### config.mk
export PLATFORM = ihp-sg13g2
export DESIGN_NAME = stream_reader
export DESIGN_NICKNAME = d
export VERILOG_FILES = /design/src/rtl/stream_reader.sv
export SDC_FILE = /design/constraint.sdc
export NUM_CORES = 1
export LEC_CHECK = 0
export ABC_CLOCK_PERIOD_IN_PS = 1900
export BUFFER_PORTS_ARGS = -buffer_cell sg13g2_buf_2
export CAP_MARGIN = 10
export CORE_UTILIZATION = 57
export DETAILED_ROUTE_END_ITERATION = 7
export PLACE_DENSITY_LB_ADDON = 0.1
export SLEW_MARGIN = 5
export SYNTH_ARGS = -nofsm -noshare
export SYNTH_HDL_FRONTEND = slang
export SYNTH_SLANG_ARGS = --single-unit
### constraint.sdc
create_clock -name clkIn -period 1.9 [get_ports clkIn]
set_clock_uncertainty 0.2 [all_clocks]
set_input_delay 0.285 -clock clkIn [delete_from_list [all_inputs] [get_ports clkIn]]
set_output_delay 0.285 -clock clkIn [all_outputs]
set_load 0.02 [all_outputs]
### src/rtl/stream_reader.sv
// Streaming memory reader: issues sequential word reads under a credit limit
// and forwards in-order returns through a small buffer to a fifo write port.
module stream_reader #(
  parameter int unsigned DATA_WIDTH      = 32,
  parameter int unsigned ADDR_WIDTH      = 32,
  parameter int unsigned LEN_WIDTH       = 16,
  parameter int unsigned MAX_OUTSTANDING = 4
) (
  input  logic                  clkIn,
  input  logic                  rstIn,
  input  logic                  startIn,
  input  logic [ADDR_WIDTH-1:0] addrIn,
  input  logic [LEN_WIDTH-1:0]  lenIn,
  output logic                  busyOut,
  output logic                  doneOut,
  output logic                  memReqOut,
  output logic [ADDR_WIDTH-1:0] memAddrOut,
  input  logic                  memReadyIn,
  input  logic [DATA_WIDTH-1:0] memDataIn,
  input  logic                  memValidIn,
  output logic [DATA_WIDTH-1:0] wrDataOut,
  output logic                  wrValidOut,
  input  logic                  wrReadyIn
);

  localparam int unsigned PTR_W = (MAX_OUTSTANDING > 1) ? $clog2(MAX_OUTSTANDING) : 1;
  localparam int unsigned CNT_W = PTR_W + 1;

  localparam logic [ADDR_WIDTH-1:0] ADDR_STEP  = ADDR_WIDTH'(DATA_WIDTH / 8);
  localparam logic [LEN_WIDTH-1:0]  LEN_ONE    = LEN_WIDTH'(1);
  localparam logic [CNT_W-1:0]      CNT_ONE    = CNT_W'(1);
  localparam logic [PTR_W-1:0]      PTR_ONE    = PTR_W'(1);
  localparam logic [CNT_W:0]        MAX_CREDIT = (CNT_W + 1)'(MAX_OUTSTANDING);

  typedef enum logic [1:0] {
    IDLE,
    RUN,
    DRAIN
  } state_t;

  state_t                state;
  logic [ADDR_WIDTH-1:0] addrReg;
  logic [LEN_WIDTH-1:0]  reqRemain;
  logic [CNT_W-1:0]      outstanding;
  logic [CNT_W-1:0]      count;
  logic [PTR_W-1:0]      wrPtr;
  logic [PTR_W-1:0]      rdPtr;
  logic                  doneReg;
  logic                  quiet;
  logic [DATA_WIDTH-1:0] buffer [MAX_OUTSTANDING];

  logic           accept;
  logic           push;
  logic           pop;
  logic [CNT_W:0] inFlight;

  // Credit uses registered counts only, so a pop frees its slot one cycle later.
  assign inFlight   = {1'b0, outstanding} + {1'b0, count};
  assign memReqOut  = (state == RUN) && (reqRemain != '0) && (inFlight < MAX_CREDIT);
  assign memAddrOut = addrReg;
  assign accept     = memReqOut && memReadyIn;
  assign push       = memValidIn && (outstanding != '0);
  assign wrValidOut = (count != '0);
  assign wrDataOut  = wrValidOut ? buffer[rdPtr] : '0;
  assign pop        = wrValidOut && wrReadyIn;
  assign busyOut    = (state != IDLE);
  assign doneOut    = doneReg;

  always_ff @(posedge clkIn or negedge rstIn) begin
    if (!rstIn) begin
      state       <= IDLE;
      addrReg     <= '0;
      reqRemain   <= '0;
      outstanding <= '0;
      count       <= '0;
      wrPtr       <= '0;
      rdPtr       <= '0;
      doneReg     <= 1'b0;
      quiet       <= 1'b1;
    end else begin
      doneReg <= 1'b0;
      case (state)
        IDLE: begin
          if (startIn) begin
            if (lenIn != '0) begin
              state     <= RUN;
              addrReg   <= addrIn;
              reqRemain <= lenIn;
              quiet     <= 1'b0;
            end else begin
              doneReg <= 1'b1;
            end
          end
        end
        RUN: begin
          if (accept) begin
            addrReg   <= addrReg + ADDR_STEP;
            reqRemain <= reqRemain - LEN_ONE;
            if (reqRemain == LEN_ONE) begin
              state <= DRAIN;
            end
          end
        end
        DRAIN: begin
          if ((outstanding == '0) && (count == '0)) begin
            state   <= IDLE;
            doneReg <= 1'b1;
          end
        end
        default: state <= IDLE;
      endcase

      if (accept && !push) begin
        outstanding <= outstanding + CNT_ONE;
      end else if (!accept && push) begin
        outstanding <= outstanding - CNT_ONE;
      end

      if (push) begin
        wrPtr <= wrPtr + PTR_ONE;
      end
      if (pop) begin
        rdPtr <= rdPtr + PTR_ONE;
      end

      if (push && !pop) begin
        count <= count + CNT_ONE;
      end else if (!push && pop) begin
        count <= count - CNT_ONE;
      end
    end
  end

  always_ff @(posedge clkIn) begin
    if (push) begin
      buffer[wrPtr] <= memDataIn;
    end
  end

  // Returns after a reset abort are expected and silently dropped until the next start.
  assert property (@(posedge clkIn) disable iff (!rstIn)
                   !(memValidIn && (outstanding == '0) && !quiet))
    else $error("stream_reader: read return with no outstanding request");

endmodule

==> results of run 1 <==
==> layer usage <==
layer	wire [um]	vias up	global-route usage, %
Metal1	-	3936	-
Metal2	18560	3474	26.35
Metal3	15320	176	16.24
Metal4	992	2	0.1101
Metal5	12	-	0
==> worst max path at each step <==
| stage | to | cells after the start | startpoint | slack, ns |
|---|---|---|---|---|
| finish | memAddrOut[4] | 10 | lenIn[13] | 0.08 |
| global route | wrDataOut[11] | 5 | count[2] | 0.02 |
| CTS | wrDataOut[19] | 4 | rdPtr[1] | 0.03 |
| detailed placement | memAddrOut[5] | 9 | lenIn[6] | 0.04 |
| global placement | reqRemain[15] | 8 | lenIn[6] | 0.07 |
| floorplan | memAddrOut[29] | 9 | memAddrOut[3] | 0.13 |
==> final cells by class <==
cell class / count / area, sq um / area share, %
clock buffer: 49 / 1504 / 6.615
clock inverter: 3 / 16.33 / 0.07182
sequential: 189 / 9261 / 40.73
multi-input combinational: 542 / 7288 / 32.05
timing repair buffer: 330 / 3560 / 15.66
tie: 128 / 929.0 / 4.086
inverter: 33 / 179.6 / 0.7900
==> cells in the mapped netlist, types with 2 or more instances <==
library cell,count
xnor2_1,8
mux4_1,32
nor2b_1,6
buf_4,7
nor4_1,13
mux2_1,130
inv_1,33
nand2_1,55
nand2b_1,10
a22oi_1,15
nand4_1,18
or2_1,15
and3_1,3
nand3_1,21
buf_1,38
a221oi_1,9
buf_8,7
nor2_1,18
a21o_1,7
a21oi_1,39
buf_2,17
nor4_2,2
and4_1,6
dfrbpq_1,189
nand3b_1,4
nor3_1,19
and2_1,39
or4_1,4
o21ai_1,61
==> through the flow <==
step	util (%)	hold WS (ns)	setup slack, ns	power (mW)	cell area [sq um]
global route	76.72	0.002758	0.01780	20.09	22740
detailed placement	67.09	0.09905	0.03751	15.36	19880
global placement	67.09	0.09037	0.06520	15.23	19880
finish	76.72	0.02532	0.08238	19.21	22740
floorplan	-	0.07037	0.1343	13.38	18310
CTS	76.52	0.001749	0.02575	19.24	22680
==> worst register-to-register path, stage by stage, from the launching register on <==
cell	delay, ns
dfrbpq_1	0.22
nor4_1	0.24
and4_1	0.25
or4_1	0.15
buf_2	0.17
buf_1	0.20
nor2_1	0.08
a221oi_1	0.14
==> state kept, by name (all words and copies together) (netlist names) <==
| name | flops |
|---|---|
| doneOut | 1 |
| count | 3 |
| rdPtr | 2 |
| state | 2 |
| outstanding | 3 |
| buffer | 128 |
| reqRemain | 16 |
| wrPtr | 2 |
| memAddrOut | 32 |
==> report_power, final <==
group | internal (mW) | switching, mW
clock network | 2.50 | 1.23
logic | 3.48 | 3.14
registers | 8.02 | 0.850
total | 14.0 | 5.21
==> cell families after synthesis <==
logic type	share of synthesized area [%]
xor+xnor	0.6679
buf+inv	5.041
mux	20.70
other cells	0.04175
flops	53.26
simple gates	12.71
compound gates	7.584
==> timing repair <==
item                                    in CTS  in global routing
pin swaps                                    0                  1
endpoints found under the hold margin      175                  0
endpoints found under the setup margin      10                 47
resized for setup                            4                 10
hold buffers                                77                  0
==> results.py, run 1 <==
metrics = {
    "status": {
        "status": "finished, violations left",
        "failed_checks": "max-fanout violations",
    },
    "synthesis": {
        "synth_top_cells_by_area": "dfrbpq_1 53%, mux2_1 14%, mux4_1 7.0%, o21ai_1 3.2%, nand2_1 2.3%",
        "synth_top_area_share_pct": 53.26,
        "synth_top_area_cell": "dfrbpq_1",
        "ys_ff_latch": 189,
        "ys_seq_area_share_pct": 53.26,
        "syn_avg_cell_area_sq_um": 20.85,
        "syn_area_sq_um": 17390,
        "synth_top_flop_cell": "dfrbpq_1",
        "ys_warn_count": 1,
        "ys_types": 38,
        "syn_inst": 834,
    },
    "detailed_routing": {
        "wl_mm": 34.89,
        "drc": 0,
        "firstDrtPassIters": 5,
        "vias_per_cell": 5.956,
        "vias": 7588,
        "drtAntennaViolNets": 0,
        "first_iter_violations": 413,
        "avgRoutedWirePerCell_um": 27.38,
    },
    "timing": {
        "period_share_pct": 95.66,
        "finalCriticalPeriod_ns": 1.818,
        "finalSetupViolCount": 0,
        "slew_violations": 0,
        "max-slew-margin-rel_pct": 81.72,
        "rsz0062_at_grt": "false",
        "drv_fanout": 1,
        "tightestPinTransition_ns": 0.4585,
        "fmax_mhz": 550.2,
        "tns_ns": 0,
        "hold_viol_final": 0,
    },
    "worst_hold_path": {
        "worst_hold_path_type": "in2reg",
        "min_to": "memAddrOut[25]",
        "worstHoldStart": "addrIn[25]",
        "hold_depth": 4,
    },
    "clock_network": {
        "cts_buffer_depth": 3,
        "cts.sinks": 189,
        "cts_tree": "done",
        "insertion_delay_ns": 0.37,
        "postCtsSetupRepairBufs": 0,
        "cts_buffers": 49,
        "htreeDepth": 5,
        "clkTransAtPathRegs_ns": 0.03,
        "root_buffer": "buf_8",
    },
    "die": {
        "die_x_um": 209.6,
        "core-area_sq_um": 29640,
        "die_h_um": 209.6,
        "nWellTaps": 0,
        "pin_count": 154,
        "row_count": 45,
        "start_util_pct": 58.66,
        "dieArea_sq_um": 43950,
    },
    "placement": {
        "io_buffers": 153,
        "dp_hpwl_mm": 25.81,
        "place_congestion": 0.5284,
        "placedCellCount": 1145,
    },
    "worst_setup_path": {
        "start_kind": "primary input",
        "critPathBufInv": 4,
        "cp_top_family": "buffers and inverters",
        "r2r-start": "reqRemain[12]",
        "r2r-end": "reqRemain[14]",
        "cp_slowest_stage_delay_ns": 0.38,
        "reg2reg_setup_slack_ns": 0.10,
        "path_cells": "dlygate4sd3_1 > buf_2 > nor4_1 > nand4_1 > o21ai_1 > a21oi_2 > buf_4 > buf_2 > a21oi_1 > a21oi_1",
        "crit_type": "in2reg",
        "path_max_fanout": 8,
        "critPathRequiredTime_ns": 1.95,
        "cp_slowest_cell": "dlygate4sd3_1",
        "cp.arrival_ns": 1.87,
        "r2r_cells": 7,
        "worstSetupEndpointType": "register",
    },
    "global_routing": {
        "grt_max_degree": 17,
        "grt_overflow": 0,
        "grtUsageTotal_pct": 10.40,
        "antenna_found_initial": 0,
        "grt_pass1_wl_mm": 54.27,
        "grt_pass1_vias": 7927,
    },
    "layout": {
        "finalNonFillerCells": 1274,
        "antenna_cells": 0,
        "area_growth_syn_to_layout_pct": 30.79,
        "fillers": 1150,
        "mostFrequentLayoutCell": "dfrbpq_1",
        "layout-drive-gt1-share_pct": 19.54,
        "mostFrequentLayoutCells": "188 x dfrbpq_1, 171 x buf_2, 130 x mux2_1",
        "fin_nets": 1359,
    },
    "power_and_ir_drop": {
        "p_leak_nw": 630.7,
        "p_per_area_nw_per_um2": 844.8,
        "ir_drop_v": 0.02296,
    },
    "flow_run": {
        "cap_violations": 0,
    },
}
(Power assumes the default switching activity.)
==> run 2: changes to the inputs <==
--- a/config.mk
+++ b/config.mk
@@ -5,6 +5,7 @@
 export SDC_FILE = /design/constraint.sdc
 export NUM_CORES = 1
 export LEC_CHECK = 0
+export ABC_AREA = 1
 export ABC_CLOCK_PERIOD_IN_PS = 1900
 export BUFFER_PORTS_ARGS = -buffer_cell sg13g2_buf_2
 export CAP_MARGIN = 10
==> run 2 against run 1 <==
  * The run ends with max-fanout violations, negative setup slack unresolved
  * Die area is essentially flat
  * Core utilization up 4.3 points
  * Total power decreased by 4.0%
  * Flip-flop and latch count unchanged
  * Sequential share of layout area down 2.1 points
  * Critical endpoint is now memAddrOut[27]
  * Highest routed layer unchanged
==> results.py, run 2 <==
metrics = {
    "status": {
        "status": "finished, violations left",
        "failed_checks": "max-fanout violations, negative setup slack",
    },
    "placement": {
        "placed_area_sq_um": 20550,
        "io_buffers": 153,
        "dp_hpwl_mm": 28.15,
        "place_congestion": 0.5320,
        "placedCellCount": 1544,
        "place_ws_ns": -0.5846,
    },
    "synthesis": {
        "synth_most_common_cell": "o21ai_1",
        "synth_top_cells_by_area": "dfrbpq_1 53%, o21ai_1 12%, nand2_1 7.6%, a21oi_1 5.2%, inv_1 4.1%",
        "synth_top_area_cell": "dfrbpq_1",
        "ys_ff_latch": 189,
        "ys_warn_count": 1,
        "synth_top_area_share_pct": 53.32,
        "syn_area_sq_um": 17370,
        "syn_inst": 1165,
        "ys_types": 28,
        "synthTopCellsByCount": "235 x o21ai_1, 189 x dfrbpq_1, 182 x nand2_1",
        "synth_top_flop_cell": "dfrbpq_1",
        "ys_seq_area_share_pct": 53.32,
        "syn_avg_cell_area_sq_um": 14.91,
    },
    "global_routing": {
        "grtUsageTotal_pct": 11.82,
        "grt_pass1_vias": 9849,
        "grt_pass1_wl_mm": 62.47,
        "antenna_found_initial": 0,
        "grt_max_degree": 17,
        "grt_overflow": 0,
    },
    "layout": {
        "regMostFlops": "buffer",
        "final_core_utilization_pct": 81.02,
        "finalNonFillerCells": 1707,
        "area_growth_syn_to_layout_pct": 38.28,
        "fillers": 1161,
        "fin_nets": 1791,
        "multiInputGateArea_sq_um": 6965,
        "mostFrequentLayoutCell": "o21ai_1",
        "design_area_sq_um": 24010,
        "mostFrequentLayoutCells": "235 x o21ai_1, 181 x dfrbpq_1, 180 x buf_2",
        "ff_latch_area_sq_um": 9273,
        "layout-drive-gt1-share_pct": 17.52,
        "largest_register_ff_count": 128,
        "antenna_cells": 0,
    },
    "worst_setup_path": {
        "r2r_cells": 16,
        "reg2reg_setup_slack_ns": -0.66,
        "r2r-end": "memAddrOut[27]",
        "crit_type": "reg2reg",
        "start_kind": "register",
        "path_max_fanout": 6,
        "critPathRequiredTime_ns": 1.95,
        "worstSetupEndpointType": "register",
        "cp.arrival_ns": 2.61,
        "r2r-start": "memAddrOut[4]",
    },
    "detailed_routing": {
        "vias_per_cell": 5.591,
        "wirelength_metal2_mm": 21.98,
        "avgRoutedWirePerCell_um": 23.83,
        "drtAntennaViolNets": 0,
        "dr.max_layer_used": "Metal5",
        "dr_wl_metal4_mm": 2.170,
        "first_iter_violations": 507,
        "wl_metal3_mm": 16.51,
        "firstDrtPassIters": 4,
        "wl_mm": 40.68,
        "vias": 9544,
        "drc": 0,
    },
    "power_and_ir_drop": {
        "p_total_mw": 18.45,
        "p_per_area_nw_per_um2": 768.2,
        "ir_drop_v": 0.01433,
        "p_leak_nw": 548.7,
    },
    "worst_hold_path": {
        "min_to": "memAddrOut[6]",
        "hold_depth": 5,
        "worstHoldStart": "addrIn[6]",
        "worst_hold_path_type": "in2reg",
    },
    "clock_network": {
        "insertion_delay_ns": 0.38,
        "cts_buffer_depth": 3,
        "cts_tree": "done",
        "htreeDepth": 5,
        "cts_buffers": 49,
        "root_buffer": "buf_8",
        "cts.sinks": 189,
        "clkTransAtPathRegs_ns": 0.03,
    },
    "timing": {
        "period_share_pct": 134.8,
        "drv_fanout": 1,
        "slew_violations": 0,
        "finalCriticalPeriod_ns": 2.561,
        "tightestPinTransition_ns": 0.2484,
        "max-slew-margin-rel_pct": 90.09,
        "whs_ns": 0.01823,
        "fmax_mhz": 390.5,
        "finalSetupViolCount": 16,
        "rsz0062_at_grt": "true",
        "tns_ns": -6.045,
        "worst_slack_ns": -0.6611,
        "hold_viol_final": 0,
    },
    "die": {
        "die_x_um": 209.5,
        "pin_count": 154,
        "row_count": 45,
        "dieArea_sq_um": 43910,
        "start_util_pct": 58.59,
        "die_h_um": 209.5,
        "nWellTaps": 0,
        "core-area_sq_um": 29640,
    },
    "flow_run": {
        "cap_violations": 0,
    },
}
==> run 2: cell types whose count changed in the layout (fill, tap and decap cells not counted), moves of 15 or more <==
cell	before	now
a21oi_1	39	95
buf_1	68	161
o21ai_1	61	235
nand3_1	21	48
and2_1	39	3
mux4_1	32	0
inv_1	36	130
mux2_1	130	2
nor3_1	19	3
nand2_1	55	175
nor2_1	18	35
nand2b_1	10	74
or2_1	15	0
==> run 2: critical path: stages, from the launching register on <==
cell      delay (ns)
dfrbpq_2        0.18
nand3_1         0.12
nor3_2          0.13
nand4_1         0.18
nor3_2          0.13
nand4_1         0.21
nor3_2          0.15
nand4_1         0.21
nor3_2          0.12
nand4_1         0.17
buf_1           0.12
nor3_2          0.11
buf_8           0.11
nand2_2         0.06
buf_1           0.08
a21oi_1         0.08
o21ai_1         0.07
==> run 2: report_power, final <==
part           total, mW  internal, mW  switching [mW]
combinational       6.18          2.61            3.57
sequential          8.50          7.84           0.662
clock               3.76          2.51            1.26
total               18.4          13.0            5.48
==> run 2: final cells by class <==
| class | count | area share, % |
|---|---|---|
| multi-input cells | 769 | 29.01 |
| tie cells | 128 | 3.869 |
| clock buffers | 50 | 6.294 |
| inverters | 131 | 3.060 |
| repair buffers | 437 | 19.09 |
| clock inverters | 3 | 0.06800 |
| flip-flops and latches | 189 | 38.62 |
==> run 2: logic make-up (layout without fill, tap and decap cells) <==
family,after synthesis,in the layout,share of synthesized area (%)
other,1,128,0.04179
DFF,189,189,53.32
AOI/OAI and AO/OA,359,359,19.14
xor gates and xnor gates,17,17,1.421
muxes,2,2,0.2090
and+or+nand+nor,391,391,18.58
buffers and inverters,206,621,7.293
==> run 2: routing by layer <==
layer   vias up  track usage (%)
Metal4        2           0.4003
Metal3      330            17.53
Metal2     4271            30.87
Metal5        -                0
Metal1     4941                -
==> run 2: worst max path at each step <==
stage / start / to / slack (ns) / depth (start not counted)
3_5_place_dp: memAddrOut[4] / memAddrOut[29] / -0.58 / 15
6_report: memAddrOut[4] / memAddrOut[27] / -0.66 / 16
3_3_place_gp: memAddrOut[4] / memAddrOut[29] / -0.39 / 15
2_1_floorplan: memAddrOut[3] / memAddrOut[28] / -0.73 / 15
5_1_grt: memAddrOut[4] / memAddrOut[31] / -0.84 / 17
4_1_cts: memAddrOut[4] / memAddrOut[28] / -0.49 / 16
==> run 2: what timing repair did <==
item / 4_1_cts / 5_1_grt
resized for setup: 23 / 59
setup buffers: 61 / 26
hold buffers: 75 / 0
hold endpoints to repair: 172 / 0
pin swaps: 10 / 21
endpoints found under the setup margin: 70 / 80
==> run 3: changes to the inputs <==
--- a/config.mk
+++ b/config.mk
@@ -12,6 +12,7 @@
 export CORE_UTILIZATION = 57
 export DETAILED_ROUTE_END_ITERATION = 7
 export PLACE_DENSITY_LB_ADDON = 0.1
+export SETUP_SLACK_MARGIN = 0.02
 export SLEW_MARGIN = 5
 export SYNTH_ARGS = -nofsm -noshare
 export SYNTH_HDL_FRONTEND = slang
==> run 3 against run 2 <==
  * The flow still finishes with violations (max-fanout violations, negative setup slack)
  * Final cell count increased by 0.64%
  * Non-clock buffer count increased by 11
  * Core utilization is 0.60 points higher
  * Sequential power is essentially flat
  * Routed wire length shrank 4.2%
  * Largest power group unchanged
  * Largest cell class unchanged
  * Setup slack improved by 0.14 ns
==> results.py, run 3 (synthesized netlist as in run 2, its figures left out) <==
metrics = {
    "status": {
        "status": "finished, violations left",
        "failed_checks": "max-fanout violations, negative setup slack",
    },
    "timing": {
        "worst_slack_ns": -0.5215,
        "finalCriticalPeriod_ns": 2.421,
        "whs_ns": 0.01664,
        "period_share_pct": 127.4,
        "hold_viol_final": 0,
        "tns_ns": -4.176,
        "max-slew-margin-rel_pct": 90.04,
        "fmax_mhz": 413.0,
        "tightestPinTransition_ns": 0.2498,
        "drv_fanout": 1,
        "rsz0062_at_grt": "true",
        "slew_violations": 0,
        "finalSetupViolCount": 15,
    },
    "layout": {
        "design_area_sq_um": 24190,
        "area_growth_syn_to_layout_pct": 39.31,
        "largest_register_ff_count": 128,
        "regMostFlops": "buffer",
        "layout-drive-gt1-share_pct": 18.10,
        "final_core_utilization_pct": 81.62,
        "mostFrequentLayoutCell": "o21ai_1",
        "finalNonFillerCells": 1718,
        "mostFrequentLayoutCells": "235 x o21ai_1, 184 x buf_2, 181 x dfrbpq_1",
        "fin_nets": 1802,
        "antenna_cells": 0,
    },
    "clock_network": {
        "root_buffer": "buf_8",
        "cts_buffers": 49,
        "insertion_delay_ns": 0.37,
        "cts.sinks": 189,
        "cts_buffer_depth": 3,
        "cts_tree": "done",
        "htreeDepth": 5,
        "clkTransAtPathRegs_ns": 0.03,
    },
    "die": {
        "dieArea_sq_um": 43910,
        "pin_count": 154,
        "row_count": 45,
        "start_util_pct": 58.59,
        "core-area_sq_um": 29640,
        "nWellTaps": 0,
        "die_h_um": 209.5,
        "die_x_um": 209.5,
    },
    "placement": {
        "dp_hpwl_mm": 27.05,
        "placedCellCount": 1537,
        "io_buffers": 153,
        "place_congestion": 0.5290,
        "placed_area_sq_um": 20480,
    },
    "worst_setup_path": {
        "r2r_cells": 16,
        "critical_path.startpoint": "memAddrOut[4]",
        "crit_type": "reg2reg",
        "cp_slowest_stage_delay_ns": 0.20,
        "r2r-start": "memAddrOut[4]",
        "path_max_fanout": 6,
        "start_kind": "register",
        "path_common_cell": "nor3_2",
        "worstSetupEndpointType": "register",
        "r2r-end": "memAddrOut[28]",
        "cp_slowest_cell": "nand4_1",
        "cp.arrival_ns": 2.45,
        "reg2reg_setup_slack_ns": -0.52,
        "critPathRequiredTime_ns": 1.93,
        "path_cells": "nand3_1 > nor3_2 > nand4_1 > nor3_2 > nand4_1 > nor3_2 > nand4_1 > nor3_2 > nand4_1 > buf_2 > nor3_2 > buf_8 > nand2_2 > xnor2_1 > nor2_2 > o21ai_1",
    },
    "detailed_routing": {
        "firstDrtPassIters": 5,
        "drtAntennaViolNets": 0,
        "drc": 0,
        "vias": 9647,
        "avgRoutedWirePerCell_um": 22.68,
        "wl_mm": 38.96,
        "vias_per_cell": 5.615,
        "first_iter_violations": 521,
    },
    "flow_run": {
        "cap_violations": 0,
    },
    "power_and_ir_drop": {
        "p_per_area_nw_per_um2": 759.5,
        "p_leak_nw": 549.6,
        "ir_drop_v": 0.01584,
    },
    "global_routing": {
        "grt_max_degree": 17,
        "grt_pass1_vias": 9654,
        "grt_overflow": 0,
        "antenna_found_initial": 0,
        "grt_pass1_wl_mm": 61.21,
        "grtUsageTotal_pct": 11.59,
    },
    "worst_hold_path": {
        "worst_hold_path_type": "in2reg",
        "min_to": "memAddrOut[5]",
        "worstHoldStart": "addrIn[5]",
        "hold_depth": 5,
    },
}
==> run 3: final cells by class <==
class	count	area, sq um
multi-input combinational	769	6953
timing repair buffer	448	4781
clock buffer	50	1511
fill	1126	5447
clock inverter	3	16.33
sequential	189	9273
inverter	131	727.6
tie	128	929.0
==> run 3: timing repair <==
item,CTS,global route
gates resized for setup,28,71
hold buffers,77,2
setup buffers,79,31
hold endpoints to repair,174,2
endpoints found under the setup margin,67,115
pin swaps,8,25
==> run 3: power by group <==
part | internal, mW | switching [mW] | total, mW
Sequential | 7.84 | 0.639 | 8.48
Clock | 2.51 | 1.24 | 3.75
Combinational | 2.64 | 3.51 | 6.15
==> run 3: worst max path at each step <==
stage / endpoint / slack, ns / cells after the start
6_report: memAddrOut[28] / -0.52 / 16
5_1_grt: memAddrOut[28] / -0.68 / 16
4_1_cts: memAddrOut[28] / -0.41 / 16
3_5_place_dp: memAddrOut[29] / -0.56 / 15
3_3_place_gp: memAddrOut[29] / -0.41 / 15
2_1_floorplan: memAddrOut[28] / -0.73 / 15
==> run 3: stage by stage <==
stage / setup slack, ns / total power [mW]
CTS: -0.4083 / 17.92
floorplan: -0.7313 / 11.87
detailed placement: -0.5585 / 13.97
finish: -0.5215 / 18.37
global placement: -0.4054 / 13.79
global route: -0.6764 / 19.33
==> run 3: metal layers <==
| layer | routed length [um] | share of wire, % | global-route usage, % |
|---|---|---|---|
| Metal5 | 3 | 0.0077 | 0 |
| Metal4 | 1774 | 4.6 | 0.3102 |
| Metal3 | 16200 | 42 | 17.34 |
| Metal2 | 20980 | 54 | 30.15 |
==> run 3: critical path, delay by kind of cell, from the launching register on <==
family	cells	cell delay [ns]
xor+xnor	1	0.09
compound gates	1	0.11
flops	1	0.18
simple gates	12	1.47
buf+inv	2	0.23
